==> config.mk <==
export PLATFORM = asap7
export DESIGN_NAME = ltssm_substate_sequencer
export DESIGN_NICKNAME = d
export VERILOG_FILES = /design/src/rtl/ltssm_pkg.sv /design/src/rtl/ltssm_watchdog.sv /design/src/rtl/ltssm_substate_sequencer.sv
export SDC_FILE = /design/constraint.sdc
export NUM_CORES = 1
export LEC_CHECK = 0
export ABC_AREA = 0
export BUFFER_PORTS_ARGS = -buffer_cell BUFx2_ASAP7_75t_R
export CORE_ASPECT_RATIO = 0.7
export CORE_MARGIN = 0.5
export CORE_UTILIZATION = 54
export CORNER = TC
export DETAILED_ROUTE_END_ITERATION = 10
export PLACE_DENSITY = 0.78
export REMOVE_ABC_BUFFERS = 1
export SKIP_LAST_GASP = 1
export SYNTH_ARGS = -nofsm -noshare
export SYNTH_HDL_FRONTEND = slang
export SYNTH_SLANG_ARGS = --single-unit
==> constraint.sdc <==
# times in ps, capacitances in fF
create_clock -name clk -period 300 [get_ports clk]
set_input_delay 0 -clock clk [delete_from_list [all_inputs] [get_ports clk]]
set_output_delay 0 -clock clk [all_outputs]
set_load 0.5 [all_outputs]
==> src/rtl/ltssm_pkg.sv <==
// Shared LTSSM encodings used by the substate sequencer and the master TX/RX substate checkers.
package ltssm_pkg;

  localparam int MAXLANES = 16;
  typedef logic [MAXLANES-1:0] lane_mask_t;

  localparam logic [4:0] SS_DETECT_QUIET        = 5'd0;
  localparam logic [4:0] SS_DETECT_ACTIVE       = 5'd1;
  localparam logic [4:0] SS_POLLING_ACTIVE      = 5'd2;
  localparam logic [4:0] SS_POLLING_COMPLIANCE  = 5'd3;
  localparam logic [4:0] SS_POLLING_CONFIG      = 5'd4;
  localparam logic [4:0] SS_CONFIG_LW_START     = 5'd5;
  localparam logic [4:0] SS_CONFIG_LW_ACCEPT    = 5'd6;
  localparam logic [4:0] SS_CONFIG_LN_WAIT      = 5'd7;
  localparam logic [4:0] SS_CONFIG_LN_ACCEPT    = 5'd8;
  localparam logic [4:0] SS_CONFIG_COMPLETE     = 5'd9;
  localparam logic [4:0] SS_L0                  = 5'd10;
  localparam logic [4:0] SS_RECOVERY_RCVR_LOCK  = 5'd11;
  localparam logic [4:0] SS_RECOVERY_RCVR_CFG   = 5'd12;
  localparam logic [4:0] SS_RECOVERY_SPEED      = 5'd13;
  localparam logic [4:0] SS_RECOVERY_EQ_PHASE0  = 5'd14;
  localparam logic [4:0] SS_RECOVERY_EQ_PHASE1  = 5'd15;
  localparam logic [4:0] SS_RECOVERY_EQ_PHASE2  = 5'd16;
  localparam logic [4:0] SS_RECOVERY_EQ_PHASE3  = 5'd17;
  localparam logic [4:0] SS_RECOVERY_IDLE       = 5'd18;

  localparam logic [3:0] LPIF_IDLE     = 4'd0;
  localparam logic [3:0] LPIF_TRAINING = 4'd1;
  localparam logic [3:0] LPIF_LINK_UP  = 4'd2;
  localparam logic [3:0] LPIF_RECOVERY = 4'd3;

  typedef enum logic [2:0] {
    TMR_NONE, TMR_1MS, TMR_2MS, TMR_12MS, TMR_24MS, TMR_48MS
  } timer_sel_e;

  typedef enum logic [2:0] {
    ST_IDLE, ST_ISSUE, ST_WAIT, ST_RESOLVE, ST_LINKUP
  } ctl_state_e;

  function automatic logic [4:0] sanitize_exit(input logic [4:0] exit_to);
    return (exit_to > SS_RECOVERY_IDLE) ? SS_DETECT_QUIET : exit_to;
  endfunction

  function automatic logic [3:0] lpif_code(input ctl_state_e st, input logic [4:0] ss);
    if (st == ST_IDLE) return LPIF_IDLE;
    if (st == ST_LINKUP) return LPIF_LINK_UP;
    if (ss >= SS_RECOVERY_RCVR_LOCK && ss <= SS_RECOVERY_IDLE) return LPIF_RECOVERY;
    return LPIF_TRAINING;
  endfunction

endpackage

==> src/rtl/ltssm_watchdog.sv <==
// Stall watchdog: load arms a down-counter, run decrements it, expire flags terminal count while running.
module ltssm_watchdog #(
  parameter int WDOG_W = 24
) (
  input  logic              clk,
  input  logic              reset,
  input  logic              clear,
  input  logic              load,
  input  logic [WDOG_W-1:0] load_value,
  input  logic              run,
  output logic              expire
);

  logic [WDOG_W-1:0] count;

  always_ff @(posedge clk or negedge reset) begin
    if (!reset) begin
      count <= '0;
    end else if (clear) begin
      count <= '0;
    end else if (load) begin
      count <= load_value;
    end else if (run && count != '0) begin
      count <= count - WDOG_W'(1);
    end
  end

  assign expire = run && (count == '0);

endmodule

==> src/rtl/ltssm_substate_sequencer.sv <==
// LTSSM substate sequencer: requests substates from the TX/RX checkers and merges their exits.
//
// state   | meaning
// IDLE    | link disabled, parked in detectQuiet
// ISSUE   | one-cycle request of substate to both checkers
// WAIT    | collecting TX/RX finishes under the watchdog
// RESOLVE | merging the latched exits into the next substate
// LINKUP  | holding L0 until a retrain request
module ltssm_substate_sequencer
  import ltssm_pkg::*;
#(
  parameter int                WDOG_W     = 24,
  parameter logic [WDOG_W-1:0] WDOG_LIMIT = 24'd12500000
) (
  input  logic       clk,
  input  logic       reset,
  input  logic       linkEnable,
  input  logic       retrainReq,
  input  logic       txFinish,
  input  logic       rxFinish,
  input  logic [4:0] txExitTo,
  input  logic [4:0] rxExitTo,
  output logic [4:0] substate,
  output logic       substateReq,
  output logic       linkUp,
  output logic [3:0] lpifStatus,
  output logic [7:0] failCount,
  output logic       exitMismatch
);

  ctl_state_e state_q, state_d;
  logic [4:0] substate_d, resolved;
  logic [4:0] tx_exit_q, tx_exit_d, rx_exit_q, rx_exit_d;
  logic       tx_done_q, tx_done_d, rx_done_q, rx_done_d;
  logic [7:0] fail_d;
  logic       mismatch_d, both_done;
  logic       wd_clear, wd_load, wd_expire;

  ltssm_watchdog #(.WDOG_W(WDOG_W)) u_watchdog (
    .clk        (clk),
    .reset      (reset),
    .clear      (wd_clear),
    .load       (wd_load),
    .load_value (WDOG_LIMIT - WDOG_W'(1)),
    .run        (state_q == ST_WAIT),
    .expire     (wd_expire)
  );

  always_comb begin
    state_d    = state_q;
    substate_d = substate;
    tx_done_d  = tx_done_q;
    rx_done_d  = rx_done_q;
    tx_exit_d  = tx_exit_q;
    rx_exit_d  = rx_exit_q;
    fail_d     = failCount;
    mismatch_d = exitMismatch;
    wd_clear   = 1'b0;
    wd_load    = 1'b0;
    resolved   = SS_DETECT_QUIET;
    both_done  = (tx_done_q | txFinish) & (rx_done_q | rxFinish);
    case (state_q)
      ST_IDLE: begin
        substate_d = SS_DETECT_QUIET;
        wd_clear   = 1'b1;
        if (linkEnable) state_d = ST_ISSUE;
      end
      ST_ISSUE: begin
        tx_done_d = 1'b0;
        rx_done_d = 1'b0;
        wd_load   = 1'b1;
        state_d   = ST_WAIT;
      end
      ST_WAIT: begin
        if (txFinish && !tx_done_q) begin
          tx_done_d = 1'b1;
          tx_exit_d = sanitize_exit(txExitTo);
        end
        if (rxFinish && !rx_done_q) begin
          rx_done_d = 1'b1;
          rx_exit_d = sanitize_exit(rxExitTo);
        end
        // A finish completing the pair outranks a simultaneous watchdog expiry.
        if (both_done) begin
          state_d = ST_RESOLVE;
        end else if (wd_expire) begin
          state_d    = ST_ISSUE;
          substate_d = SS_DETECT_QUIET;
          fail_d     = (failCount == 8'hFF) ? 8'hFF : failCount + 8'd1;
        end
      end
      ST_RESOLVE: begin
        if (tx_exit_q == SS_DETECT_QUIET || rx_exit_q == SS_DETECT_QUIET) begin
          resolved = SS_DETECT_QUIET;
          if (substate != SS_DETECT_QUIET && substate != SS_DETECT_ACTIVE)
            fail_d = (failCount == 8'hFF) ? 8'hFF : failCount + 8'd1;
        end else if (tx_exit_q == rx_exit_q) begin
          resolved = rx_exit_q;
        end else begin
          resolved   = rx_exit_q;
          mismatch_d = 1'b1;
        end
        substate_d = resolved;
        state_d    = (resolved == SS_L0) ? ST_LINKUP : ST_ISSUE;
      end
      ST_LINKUP: begin
        substate_d = SS_L0;
        if (retrainReq) begin
          substate_d = SS_RECOVERY_RCVR_LOCK;
          state_d    = ST_ISSUE;
        end
      end
      default: state_d = ST_IDLE;
    endcase
    if (!linkEnable) begin
      state_d    = ST_IDLE;
      substate_d = SS_DETECT_QUIET;
    end
  end

  always_ff @(posedge clk or negedge reset) begin
    if (!reset) begin
      state_q      <= ST_IDLE;
      substate     <= SS_DETECT_QUIET;
      substateReq  <= 1'b0;
      linkUp       <= 1'b0;
      lpifStatus   <= LPIF_IDLE;
      failCount    <= 8'd0;
      exitMismatch <= 1'b0;
      tx_done_q    <= 1'b0;
      rx_done_q    <= 1'b0;
      tx_exit_q    <= SS_DETECT_QUIET;
      rx_exit_q    <= SS_DETECT_QUIET;
    end else begin
      state_q      <= state_d;
      substate     <= substate_d;
      substateReq  <= (state_d == ST_ISSUE) || (state_d == ST_LINKUP && state_q != ST_LINKUP);
      linkUp       <= (state_d == ST_LINKUP);
      lpifStatus   <= lpif_code(state_d, substate_d);
      failCount    <= fail_d;
      exitMismatch <= mismatch_d;
      tx_done_q    <= tx_done_d;
      rx_done_q    <= rx_done_d;
      tx_exit_q    <= tx_exit_d;
      rx_exit_q    <= rx_exit_d;
    end
  end

endmodule

Word level (Yosys, flattened, before mapping)
Index checks and enable logic that the tools add are counted.
{ "totals": {"ff_bits": 59, "in_bits": 16} }
{ "classes": {"n_addsub": 2, "magnitude_cmp": 4, "n_eq_ne": 17, "muxes": 42, "bitwise_logic": 5, "n_reduce_logical": 27} }
{ "op_table": {"columns": ["op", "count"], "rows": [
  ["$mux W24", 3],
  ["$mux W8", 5],
  ["$mux W5", 7],
  ["$logic_not A24 Y1", 1],
  ["$mux W4", 6],
  ["$reduce_bool A24 Y1", 1],
  ["$sub A24 B1 Y24 const B", 1],
  ["$pmux W5 S4", 1],
  ["$pmux W8 S2", 1],
  ["$mux W3", 5],
  ["$pmux W3 S5", 1],
  ["$ne A2 B2 Y1 const B", 6],
  ["$mux W1", 11],
  ["$gt A5 B5 Y1 const B", 2],
  ["$logic_not A5 Y1", 2],
  ["$add A8 B1 Y8 const B", 1],
  ["$eq A8 B8 Y1 const B", 1],
  ["$reduce_and A2 Y1", 4],
  ["$logic_and A1 B1 Y1", 7],
  ["$eq A3 B1 Y1 const B", 2],
  ["$eq A3 B2 Y1 const B", 2],
  ["$eq A3 B3 Y1 const B", 2],
  ["$logic_not A3 Y1", 2],
  ["$eq A5 B4 Y1 const B", 1],
  ["16 further kinds", 22]
]} }

Longest topological paths before layout
Gate-level depths: netlist of run 1.
{ "depth": {"ltp_word": 16, "depth_mapped": 9} }

By module
Synthesis of run 1 repeated with hierarchy kept, for this count alone.
{ "hier_totals": {"hier_cells": 403, "area_unflattened_um2": 53.173} }
{ "by_module_without_submodules": {"columns": ["module", "instances", "cells_each", "area_each_um2"], "rows": [
  ["ltssm_substate_sequencer", 1, 200, 27.148],
  ["ltssm_watchdog", 1, 203, 26.025]
]} }

Worst setup path after synthesis of run 1
No wires, ideal clock.
{ "synth_path": {"path_type": "register to register", "start": "reg state_q[1]", "end": "reg u_watchdog.count[9]", "setup_time_ps": 8.0, "arrival_time_ps": 310.7, "setup_slack_ps": -18.8, "path_stages_with_launch": 8, "n_path_buf": 1, "synth_period_minus_slack_ps": 318.8, "cell_sequence": "DFFASRHQNx1 INVx1 AND3x1 BUFx2 AND5x1 AND3x1 XNOR2x2 AND2x2"} }
{ "synth_between": {"elab_chain_cells": 4, "word_cells_on_any_way": 9, "classes_between": "eq/ne (2); mux (4); reduce/logical (3)"} }
{ "synth_lines": {"columns": ["item", "line_no", "rtl"], "rows": [
  ["start, declared", "ltssm_substate_sequencer.sv:31", "ctl_state_e state_q, state_d;"],
  ["start signal, assigned", "ltssm_substate_sequencer.sv:135", "state_q <= state_d;"],
  ["$eq A3 B1 Y1", "ltssm_substate_sequencer.sv:62", "case (state_q)"],
  ["$mux W1", "ltssm_substate_sequencer.sv:62", null],
  ["$mux W24", "ltssm_watchdog.sv:21", "end else if (load) begin"],
  ["$mux W24", "ltssm_watchdog.sv:19", "end else if (clear) begin"],
  ["end signal, assigned", "ltssm_watchdog.sv:22", "count <= load_value;"],
  ["end signal, assigned", "ltssm_watchdog.sv:24", "count <= count - WDOG_W'(1);"],
  ["end, declared", "ltssm_watchdog.sv:14", "logic [WDOG_W-1:0] count;"]
]} }
Parallel ways exist; a longest one is shown, timed or not.
A chain may end at the register's enable or synchronous reset.

Worst setup path after layout of run 1
{ "layout_path": {"start": "reg u_watchdog.count[9]", "end": "reg lpifStatus[1]"} }
{ "layout_between": {"elab_chain_cells": 14, "word_cells_on_any_way": 26, "classes_between": "order compare (2); eq/ne (1); mux (19); reduce/logical (4)"} }
{ "layout_lines": {"columns": ["item", "line_no", "rtl"], "rows": [
  ["$logic_not A24 Y1 *", "ltssm_watchdog.sv:28", "assign expire = run && (count == '0);"],
  ["$logic_and A1 B1 Y1 *", "ltssm_watchdog.sv:28", null],
  ["$mux W5", "ltssm_substate_sequencer.sv:86", "end else if (wd_expire) begin"],
  ["$mux W5", "ltssm_substate_sequencer.sv:84", "if (both_done) begin"],
  ["$pmux W5 S4", "ltssm_substate_sequencer.sv:62", null],
  ["$mux W5", "ltssm_substate_sequencer.sv:115", "if (!linkEnable) begin"],
  ["$ge A5 B4 Y1 or $le A5 B5 Y1 (tied branches)", "ltssm_pkg.sv:47", "if (ss >= SS_RECOVERY_RCVR_LOCK && ss <= SS_RECOVERY_IDLE) return LPIF_RECOVERY;"],
  ["$logic_and A1 B1 Y1", "ltssm_pkg.sv:47", null],
  ["$mux W1 (2 in a row)", "ltssm_pkg.sv:47", null],
  ["$mux W1", "ltssm_pkg.sv:46", "if (st == ST_LINKUP) return LPIF_LINK_UP;"],
  ["$mux W4", "ltssm_pkg.sv:48", "return LPIF_TRAINING;"],
  ["$mux W4", "ltssm_pkg.sv:47", null],
  ["$mux W4 *", "ltssm_pkg.sv:46", null],
  ["end signal, assigned", "ltssm_substate_sequencer.sv:139", "lpifStatus <= lpif_code(state_d, substate_d);"],
  ["end, declared", "ltssm_substate_sequencer.sv:26", "output logic [3:0] lpifStatus,"]
]} }
Mark *: on every way between the ends. The rest lies on a longest branch, timed or not. The select of a mux whose other input is x is not followed.

==> run metrics, run 1 <==
sequential share of the synthesized area 46.3%; clock buffer depth 2; data required time at the worst endpoint 345 ps; count of unresolved DRC violations after routing 0; routed vias/inst 6.63; WL final 931 microns; Worst Path Max Fanout 4; via total after detailed routing 3714; post-synthesis instance area 45.9 sq um; shortest clock period the worst path allows after layout 316 ps; average routed wire per standard cell 1.66 microns; First-pass DRT Iterations 4; setup ws final -15.7 ps; number of buffers added by the clock tree synthesis step 5; flop-to-flop setup slack -16 ps; run status finished, violations left; violations in the final reports negative hold slack, negative setup slack; post-synthesis area per instance 0.146 sq um; Row Count 28; insertion delay to the later sink of the worst-skew pair 61 ps; critical path arrival 360 ps; first-pass GRT wire length 1530 microns; library cell used as clock root buffer BUFx4_ASAP7_75t_R; net count of the finished layout 519; worst slack on hold paths -13.1 ps; synth warn 1; critical path's slowest cell DFFASRHQNx1_ASAP7_75t_R; RSZ-0062 raised after global routing true; max capacitance violation total 0; Unique masters post-synth 39; Worst setup SP type register; highest ir drop seen on vdd 5.44 mV; R2R Path End lpifStatus[1]; number of port buffers 33; Sinks on Clock Net 56; TNS Setup -121 ps; M4 Use GR 2.50%; Post-Synthesis Cells 315; relative slew slack 12.5%; final max-slew violation count 0; x dimension of the die 12.0 microns; critical path's largest stage delay 65 ps; CTS tree built; DRC marker count from the first detailed-route iteration 47; CTS clock-pin slew for the worst setup and hold paths 32 ps; cells along the critical path AND5x1 -> NAND2x1 -> OR5x1 -> BUFx3 -> AO31x2 -> AOI22x1 -> AND4x1 -> OR3x1; slew at the pin with the worst max-slew slack 280 ps; r2r worst-path depth 8; Final ANT Viol Nets 0; core utilization of the finished layout 73.5%; share of the clock period used by the worst path 105%; fraction of synthesized cell area taken by the top area cell type 46.3%; ranking of synthesized cells by area DFFASRHQNx1_ASAP7_75t_R (46%), XNOR2x2_ASAP7_75t_R (6.3%), AO21x1_ASAP7_75t_R (5.5%), AND3x1_ASAP7_75t_R (5.3%), AND2x2_ASAP7_75t_R (4.2%); total core area 82.9 sq um; power density over cell area 14800 nW/um^2; layout overhead on the synthesized area 32.8%; diode insertion count for antenna repair 0; kind of critical path register to register; M3 usage in global routing 22.6%; largest net degree at the start of global routing 57; flop and latch count out of synthesis 56; post-synthesis async set-or-reset flop share 100%; Static Leak 0.0487 uW; Final Skew 5.05 ps; # setup viols final 18; primary flip-flop cell chosen by synthesis mapping DFFASRHQNx1_ASAP7_75t_R; final RePlAce weighted congestion 0.569; count of H-tree levels built during CTS 2; crit path to lpifStatus[1]; global routing usage summed across all routing layers 11.2%; share of final-layout standard cells stronger than drive strength 1 43.7%; height of the chip 8.71 microns; number of global-route vias before repair 3351; most common library cells after synthesis DFFASRHQNx1_ASAP7_75t_R (56), INVx1_ASAP7_75t_R (44), AO21x1_ASAP7_75t_R (29); origin of the worst setup path u_watchdog.count[9]; M2 routing resource usage after global routing 27.4%; Min-Delay Path Class input pin to asynchronous set/reset pin; HPWL after detailed placement 651 microns; capturing element type of the critical path register; die outline area 105 sq um; f_max 3170 MHz; most common cell in the synthesized netlist DFFASRHQNx1_ASAP7_75t_R; Yosys top cell by area DFFASRHQNx1_ASAP7_75t_R; total congestion overflow 0; worst flop-to-flop path startpoint u_watchdog.count[9]; most crowded layer after global routing M2; number of endpoints with negative hold slack in the final report 15; number of top-level design ports 36; Starting Density 55.4%
## metrics by stage
| stage | setup slack, ps | power (uW) | cells | area, sq um |
|---|---|---|---|---|
| global route | -20.1 | 934 | 560 | 60.9 |
| global placement | -7.29 | 752 | 500 | 56.0 |
| finish | -15.7 | 904 | 560 | 60.9 |
| CTS | -14.4 | 897 | 558 | 60.6 |
| floorplan | -94.1 | 616 | 361 | 47.5 |
| detailed placement | -13.8 | 759 | 500 | 56.0 |
## critical path: cells and delay by family (launching register included)
kind                   cells  cell delay (ps)
buffers and inverters      1               27
AND/OR/NAND/NOR            5              170
AO/OA/AOI/OAI              2               37
flip-flops                 1               65
## cell families (layout without fill, tap and decap cells)
kind of cell | Yosys count | in the layout | synth area share [%]
simple gates | 107 | 107 | 22.0
compound gates | 76 | 76 | 18.9
flops | 56 | 56 | 46.3
buf+inv | 55 | 188 | 6.07
xor+xnor | 19 | 19 | 6.64
other cells | 2 | 58 | 0.191
## cells in the final DEF, fill, tap and decap left out, types with 2 or more instances in the layout
cell / n
INVx1_ASAP7_75t_R: 43
OA21x2_ASAP7_75t_R: 12
OAI22x1_ASAP7_75t_R: 2
DFFASRHQNx1_ASAP7_75t_R: 56
OR4x1_ASAP7_75t_R: 5
BUFx4_ASAP7_75t_R: 5
AOI211x1_ASAP7_75t_R: 2
OR3x1_ASAP7_75t_R: 5
BUFx2_ASAP7_75t_R: 76
AO22x1_ASAP7_75t_R: 7
AOI21x1_ASAP7_75t_R: 3
AND3x2_ASAP7_75t_R: 4
AO32x1_ASAP7_75t_R: 4
OAI21x1_ASAP7_75t_R: 5
AO221x1_ASAP7_75t_R: 4
OR5x1_ASAP7_75t_R: 2
NAND2x1_ASAP7_75t_R: 12
TIELOx1_ASAP7_75t_R: 2
AO21x1_ASAP7_75t_R: 29
AND4x1_ASAP7_75t_R: 6
BUFx3_ASAP7_75t_R: 57
AND2x2_ASAP7_75t_R: 22
AOI22x1_ASAP7_75t_R: 2
OR4x2_ASAP7_75t_R: 2
NOR2x1_ASAP7_75t_R: 8
INVx4_ASAP7_75t_R: 2
XNOR2x2_ASAP7_75t_R: 18
AND3x1_ASAP7_75t_R: 25
TIEHIx1_ASAP7_75t_R: 56
BUFx6f_ASAP7_75t_R: 2
AND5x1_ASAP7_75t_R: 5
OR2x2_ASAP7_75t_R: 7
## final cells by class
type | count | area, sq um
Inverter | 45 | 2.01
Fill cell | 408 | 21.9
Sequential cell | 56 | 21.2
Timing Repair Buffer | 135 | 10.8
Tie cell | 58 | 2.54
Clock inverter | 3 | 0.277
Clock buffer | 5 | 0.510
Multi-Input combinational cell | 202 | 21.9
Tap cell | 56 | 1.63
## state kept, by name (all words and copies together) (netlist names)
name              count
lpifStatus            2
rx_exit_q             5
linkUp                1
tx_exit_q             5
u_watchdog.count     24
failCount             8
substateReq           1
rx_done_q             1
exitMismatch          1
state_q               2
substate              5
tx_done_q             1
## per-layer routing
metal	wire length, microns	vias up
M1	-	1402
M2	345	2013
M3	467	275
M4	101	24
M5	17	0
M6	0	0
M7	0	-
## how the worst min path moves through the flow
stage	slack [ps]	from	endpoint	cells after the start
floorplan	-21	reset	exitMismatch	0
global placement	26	txExitTo[1]	tx_exit_q[1]	2
detailed placement	26	rxExitTo[1]	rx_exit_q[1]	2
CTS	1	linkEnable	linkUp	4
global route	2	linkEnable	linkUp	4
finish	-13	reset	u_watchdog.count[4]	2
## timing repair
item                       in CTS  in global routing
setup endpoints to repair      20                 28
hold endpoints to repair       79                  0
hold buffers                   43                  0
setup buffers                   7                  2
resized for setup               3                  6
pin swaps                       8                  9
## report_power, final
group	switching, uW	internal (uW)
logic	209	271
clock network	75.3	36.0
registers	47.4	266
(Power assumes the default switching activity.)
==> run 2, diff against run 1 <==
--- a/config.mk
+++ b/config.mk
@@ -7,7 +7,7 @@
 export LEC_CHECK = 0
 export ABC_AREA = 0
 export BUFFER_PORTS_ARGS = -buffer_cell BUFx2_ASAP7_75t_R
-export CORE_ASPECT_RATIO = 0.7
+export CORE_ASPECT_RATIO = 2
 export CORE_MARGIN = 0.5
 export CORE_UTILIZATION = 54
 export CORNER = TC
==> run 2 against run 1 <==
The run still ends with negative hold slack, negative setup slack unresolved; count of clock-buffer cells in the layout up 3; sequential power about the same; via count down 0.13%; routed wire length down 1.5%; maximum frequency up 1.3%.
==> run metrics, run 2 (synthesized netlist as in run 1, its figures left out) <==
clock buffer depth 2 (unchanged); highest ir drop seen on vdd 3.78 mV (-31%); final non-filler cell total 603 (+7.7%); insertion delay to the later sink of the worst-skew pair 60 ps (about the same); Int Pwr 609 uW (+6.4%); setup ws final -11.6 ps (+4.10 ps); largest register by flop count u_watchdog.count; Final Skew 4.64 ps (-0.402 ps); number of buffers added by the clock tree synthesis step 5 (unchanged); routed vias/inst 6.15 (-7.3%); slew at the pin with the worst max-slew slack 245 ps (-35.3 ps); Min-Delay Path Class input pin to asynchronous set/reset pin; Row Count 48 (+71%); die outline area 106 sq um (+0.79%); relative slew slack 23.5% (+11 points); power density over cell area 14900 nW/um^2 (+0.11%); instance area after placement 57.6 sq um (+2.9%); number of endpoints with negative hold slack in the final report 1 (-14); worst slack on hold paths -0.859 ps (+12.3 ps); share of final-layout standard cells stronger than drive strength 1 43.8% (+0.14 points); multi-input combinational cell area 21.9 sq um (-0.27%); CTS tree built; total core area 83.3 sq um (+0.49%); Top Registers u_watchdog.count x24, failCount x8; data required time at the worst endpoint 344 ps (about the same); number of global-route vias before repair 3677 (+9.7%); CTS clock-pin slew for the worst setup and hold paths 28 ps (-3 ps); diode insertion count for antenna repair 0 (unchanged); height of the chip 14.0 microns (+61%); Static Leak 0.0499 uW (+2.5%); net count of the finished layout 522 (+0.58%); number of port buffers 33 (unchanged); final max-slew violation count 0 (unchanged); # setup viols final 14 (-4); WL final 917 microns (-1.5%); Fill cells 398 (-2.5%); sequential cell area 21.2 sq um (unchanged); Cells after DPL 543 (+8.6%); largest net degree at the start of global routing 57 (unchanged); power share of the sequential group 34.0% (-0.7 points); global routing usage summed across all routing layers 11.4% (+0.22 points); number of flip-flops under the largest register name 24 (unchanged); f_max 3210 MHz (+1.3%); post-route standard cell area excluding fillers 62.7 sq um (+2.9%); x dimension of the die 7.52 microns (-37%); switching share of power 34.6% (-2.1 points); shortest clock period the worst path allows after layout 312 ps (-4.10 ps); layout overhead on the synthesized area 36.6%; power share of the clock group 14.6% (+2.3 points); via total after detailed routing 3709 (-0.13%); DRC marker count from the first detailed-route iteration 63 (+34%); total congestion overflow 0 (unchanged); most common library cell in the layout ignoring fill and taps BUFx2_ASAP7_75t_R; run status finished, violations left; capturing element type of the critical path register; Worst setup SP type register; max capacitance violation total 0 (unchanged); HPWL after detailed placement 669 microns (+2.8%); count of unresolved DRC violations after routing 0 (unchanged); top library cells by usage in the layout, fill and taps aside BUFx2_ASAP7_75t_R (74), BUFx3_ASAP7_75t_R (61), DFFASRHQNx1_ASAP7_75t_R (56), TIEHIx1_ASAP7_75t_R (56), INVx1_ASAP7_75t_R (43); Worst Path Max Fanout 4 (unchanged); core utilization of the finished layout 75.3% (+1.7 points); Final ANT Viol Nets 0 (unchanged); critical path arrival 356 ps (-5 ps); violations in the final reports negative hold slack, negative setup slack; Sinks on Clock Net 56 (unchanged); average routed wire per standard cell 1.52 microns (-8.5%); Starting Density 55.1% (-0.27 points); portion of total power attributed to combinational logic 51.5% (-1.5 points); share of the clock period used by the worst path 104% (-1.4 points); library cell used as clock root buffer BUFx4_ASAP7_75t_R; First-pass DRT Iterations 4 (unchanged); count of H-tree levels built during CTS 2 (unchanged); RSZ-0062 raised after global routing true; first-pass GRT wire length 1560 microns (+2.0%); kind of critical path register to register; final RePlAce weighted congestion 0.544 (-4.3%); number of top-level design ports 36 (unchanged); Sw Pwr 322 uW (-2.9%)
==> run 2: cell count changes in the layout (fill, tap and decap cells not counted), moves of 2 or more <==
cell and change:
AND3x1_ASAP7_75t_R -2, OR4x2_ASAP7_75t_R -2, AND3x2_ASAP7_75t_R +2, OR4x1_ASAP7_75t_R +2, BUFx10_ASAP7_75t_R +2, BUFx2_ASAP7_75t_R -2
INVx4_ASAP7_75t_R -2, BUFx3_ASAP7_75t_R +4
==> run 2: area by class of cell <==
| class | instances | area share, % |
|---|---|---|
| Sequential cell | 56 | 33.9 |
| Clock buffer | 8 | 1.74 |
| Timing Repair Buffer | 138 | 17.8 |
| Tap cell | 96 | 4.47 |
| Inverter | 45 | 3.19 |
| Tie cell | 58 | 4.05 |
| Multi-Input combinational cell | 202 | 34.9 |
==> run 2: through the flow <==
| step | TNS (ps) | power, uW | setup slack [ps] |
|---|---|---|---|
| final | -83.8 | 931 | -11.6 |
| after global routing | -228 | 964 | -17.1 |
| after CTS | -73.4 | 924 | -9.16 |
| after detailed placement | -107 | 765 | -17.4 |
| after global placement | -34.8 | 755 | -10.3 |
| after floorplan | -312 | 616 | -94.1 |
==> run 2: critical path, stage by stage, from the launching register on <==
cell and delay [ps]:
DFFASRHQNx1_ASAP7_75t_R 64, AND4x2_ASAP7_75t_R 45, NAND3x1_ASAP7_75t_R 12, OR5x1_ASAP7_75t_R 61, BUFx3_ASAP7_75t_R 27, AO31x2_ASAP7_75t_R 23, AOI22x1_ASAP7_75t_R 14, AND4x1_ASAP7_75t_R 32
OR3x1_ASAP7_75t_R 17
==> run 2: final timing paths <==
path	startpoint	endpoint	slack, ps	cells after the start
setup / recovery	u_watchdog.count[20]	lpifStatus[1]	-12	8
max in group asynchronous	reset	rx_exit_q[2]	250	2
hold reg to reg	exitMismatch	exitMismatch	68	2
hold / removal	reset	failCount[2]	-0.9	2
setup reg to reg	u_watchdog.count[20]	lpifStatus[1]	-12	8
min in group clk	txFinish	tx_done_q	6	5
==> run 2: power by group through the flow <==
stage,combinational [uW],sequential (uW),clock (uW)
after floorplan,287,329,0
after global placement,435,321,0
after detailed placement,443,323,0
after CTS,470,316,137
after global routing,501,321,143
final,479,316,136
==> run 2: timing repair <==
action,in CTS,in global routing
resized for setup,3,3
hold buffers,40,1
hold endpoints to repair,79,1
pin swaps,4,6
setup endpoints to repair,18,25
setup buffers,8,3
==> run 2: metal layers <==
metal  track usage [%]  wire, microns
M2                22.5            286
M3                27.1            541
M4                2.16             67
M6                   0              0
M7                   0              0
M5                3.30             22
==> run 3, diff against run 2 <==
--- a/config.mk
+++ b/config.mk
@@ -6,9 +6,9 @@
 export NUM_CORES = 1
 export LEC_CHECK = 0
 export ABC_AREA = 0
-export BUFFER_PORTS_ARGS = -buffer_cell BUFx2_ASAP7_75t_R
+export BUFFER_PORTS_ARGS = -buffer_cell BUFx3_ASAP7_75t_R
 export CORE_ASPECT_RATIO = 2
-export CORE_MARGIN = 0.5
+export CORE_MARGIN = 1.5
 export CORE_UTILIZATION = 54
 export CORNER = TC
 export DETAILED_ROUTE_END_ITERATION = 10
==> run 3 against run 2 <==
The run ends with negative setup slack unresolved; count of clock-buffer cells in the layout decreased by 1; sequential power increased by 1%; combinational power increased by 4.6%; clock skew decreased by 0.24 ps; worst setup slack got worse by 5.2 ps; cell count decreased by 1.2%; core utilization increased by 1.4 points.
==> run metrics, run 3 (synthesized netlist as in run 1, its figures left out) <==
total congestion overflow 0 (unchanged); Min-Delay Path Class input pin to register; M3 wirelength from detailed routing 626 microns (+16%); multi-input combinational cell area 22.4 sq um (+2.3%); Static Leak 0.0508 uW (+1.7%); max capacitance violation total 0 (unchanged); Sw Pwr 334 uW (+3.7%); first-pass GRT wire length 1670 microns (+7.2%); Worst Path Max Fanout 7 (+3); wire length the detailed router placed on M2 298 microns (+4.2%); sequential cell area 21.2 sq um (unchanged); f_max 3160 MHz (-1.6%); core utilization of the finished layout 76.7% (+1.4 points); routed vias/inst 6.19 (+0.63%); shortest clock period the worst path allows after layout 317 ps (+5.22 ps); HPWL after detailed placement 731 microns (+9.3%); DRC marker count from the first detailed-route iteration 63 (unchanged); highest ir drop seen on vdd 3.47 mV (-8.3%); global routing usage summed across all routing layers 8.38% (-3.1 points); total core area 82.2 sq um (-1.3%); length of routed M4 wiring 63 microns (-6.0%); post-route standard cell area excluding fillers 63.1 sq um (+0.63%); net count of the finished layout 517 (-0.96%); slew at the pin with the worst max-slew slack 258 ps (+13.1 ps); capturing element type of the critical path register; top library cells by usage in the layout, fill and taps aside BUFx3_ASAP7_75t_R (84), DFFASRHQNx1_ASAP7_75t_R (56), TIEHIx1_ASAP7_75t_R (56), BUFx2_ASAP7_75t_R (44), INVx1_ASAP7_75t_R (42); x dimension of the die 9.52 microns (+27%); final RePlAce weighted congestion 0.548 (+0.66%); share of the clock period used by the worst path 106% (+1.7 points); data required time at the worst endpoint 345 ps (about the same); Sinks on Clock Net 56 (unchanged); First-pass DRT Iterations 4 (unchanged); relative slew slack 19.5% (-4.1 points); RSZ-0062 raised after global routing true; Fill cells 410 (+3.0%); final max-slew violation count 0 (unchanged); Final ANT Viol Nets 0 (unchanged); diode insertion count for antenna repair 0 (unchanged); instance area after placement 57.9 sq um (+0.53%); portion of total power attributed to combinational logic 53.4% (+1.9 points); clock buffer depth 2 (unchanged); WL final 1010 microns (+10%); count of H-tree levels built during CTS 2 (unchanged); power density over cell area 14800 nW/um^2 (about the same); Worst setup SP type register; number of buffers added by the clock tree synthesis step 5 (unchanged); layout overhead on the synthesized area 37.5%; Row Count 47 (-2.1%); largest net degree at the start of global routing 57 (unchanged); via total after detailed routing 3689 (-0.54%); Starting Density 55.8% (+0.70 points); Int Pwr 603 uW (-1.0%); Final Skew 4.41 ps (-0.238 ps); count of unresolved DRC violations after routing 0 (unchanged); number of global-route vias before repair 3643 (-0.92%); # setup viols final 16 (+2); kind of critical path register to register; most common library cell in the layout ignoring fill and taps BUFx3_ASAP7_75t_R; power share of the clock group 12.4% (-2.2 points); number of port buffers 33 (unchanged); die outline area 153 sq um (+45%); share of final-layout standard cells stronger than drive strength 1 44.4% (+0.64 points); number of flip-flops under the largest register name 24 (unchanged); Top Registers u_watchdog.count x24, failCount x8; run status finished, violations left; violations in the final reports negative setup slack; library cell used as clock root buffer BUFx4_ASAP7_75t_R; average routed wire per standard cell 1.70 microns (+12%); CTS clock-pin slew for the worst setup and hold paths 30 ps (about the same); critical path arrival 362 ps (+6 ps); power share of the sequential group 34.1% (about the same); largest register by flop count u_watchdog.count; insertion delay to the later sink of the worst-skew pair 60 ps (about the same); number of endpoints with negative hold slack in the final report 0 (-1); height of the chip 16.0 microns (+14%); CTS tree built; setup ws final -16.8 ps (-5.22 ps); switching share of power 35.6% (+1.1 points); number of top-level design ports 36 (unchanged); setup slack at placement -18.0 ps (-0.615 ps)
==> run 3: cell count changes in the layout (fill, tap and decap cells not counted), sizes merged <==
cell  change
BUF       -6
INV       +1
==> run 3: worst paths after layout <==
path                                       from                   end  slack, ps  cells after the start
hold reg to reg                    failCount[7]          failCount[6]         62                      1
min in group asynchronous                 reset          rx_exit_q[0]         10                      3
setup / recovery           u_watchdog.count[14]          failCount[4]        -17                      7
setup reg to reg           u_watchdog.count[14]          failCount[4]        -17                      7
hold / removal                       linkEnable            state_q[0]          3                      4
max in group asynchronous                 reset  u_watchdog.count[21]        229                      3
==> run 3: area by class of cell <==
cell class | count | area share (%)
Clock inverter | 1 | 0.116
Timing Repair Buffer | 133 | 18.0
Multi-Input combinational cell | 202 | 35.5
Tap cell | 94 | 4.34
Tie cell | 58 | 4.02
Inverter | 45 | 3.21
Clock buffer | 7 | 1.25
Sequential cell | 56 | 33.6
==> run 3: power groups by stage <==
stage,clock [uW],sequential [uW],combinational [uW]
after floorplan,0,329,287
after global placement,0,323,446
after detailed placement,0,325,450
after CTS,118,318,484
after global routing,123,323,520
final,116,320,501
==> run 3: metrics by stage <==
stage | std cells | setup TNS [ps] | power [uW] | hold WS [ps]
floorplan | 361 | -312 | 616 | -21.2
global placement | 541 | -108 | 770 | 23.8
detailed placement | 541 | -213 | 776 | 24.2
CTS | 595 | -80.0 | 920 | 0.906
global route | 596 | -212 | 966 | 0.932
finish | 596 | -110 | 937 | 3.01
==> run 3: worst max-delay path, stage by stage (launching register included) <==
cell and delay [ps]:
DFFASRHQNx1_ASAP7_75t_R 69, AND5x1_ASAP7_75t_R 46, NAND2x1_ASAP7_75t_R 14, OR4x2_ASAP7_75t_R 55, AO211x2_ASAP7_75t_R 36, OR4x1_ASAP7_75t_R 44, NAND2x1_ASAP7_75t_R 13, OA21x2_ASAP7_75t_R 23
==> run 3: layer usage <==
layer | track usage [%] | up-vias | share of wire (%)
M3 | 21.3 | 201 | 62
M6 | 0 | 0 | 0
M5 | 2.06 | 0 | 2.4
M7 | 0 | - | 0
M2 | 15.0 | 2060 | 29
M4 | 1.33 | 30 | 6.2
M1 | - | 1398 | -
==> run 3: repair_timing <==
item,CTS,global route
cloned,0,0
resized for setup,3,19
pin swaps,5,10
hold endpoints to repair,79,0
setup buffers,3,1
hold buffers,43,0
endpoints found under the setup margin,28,25
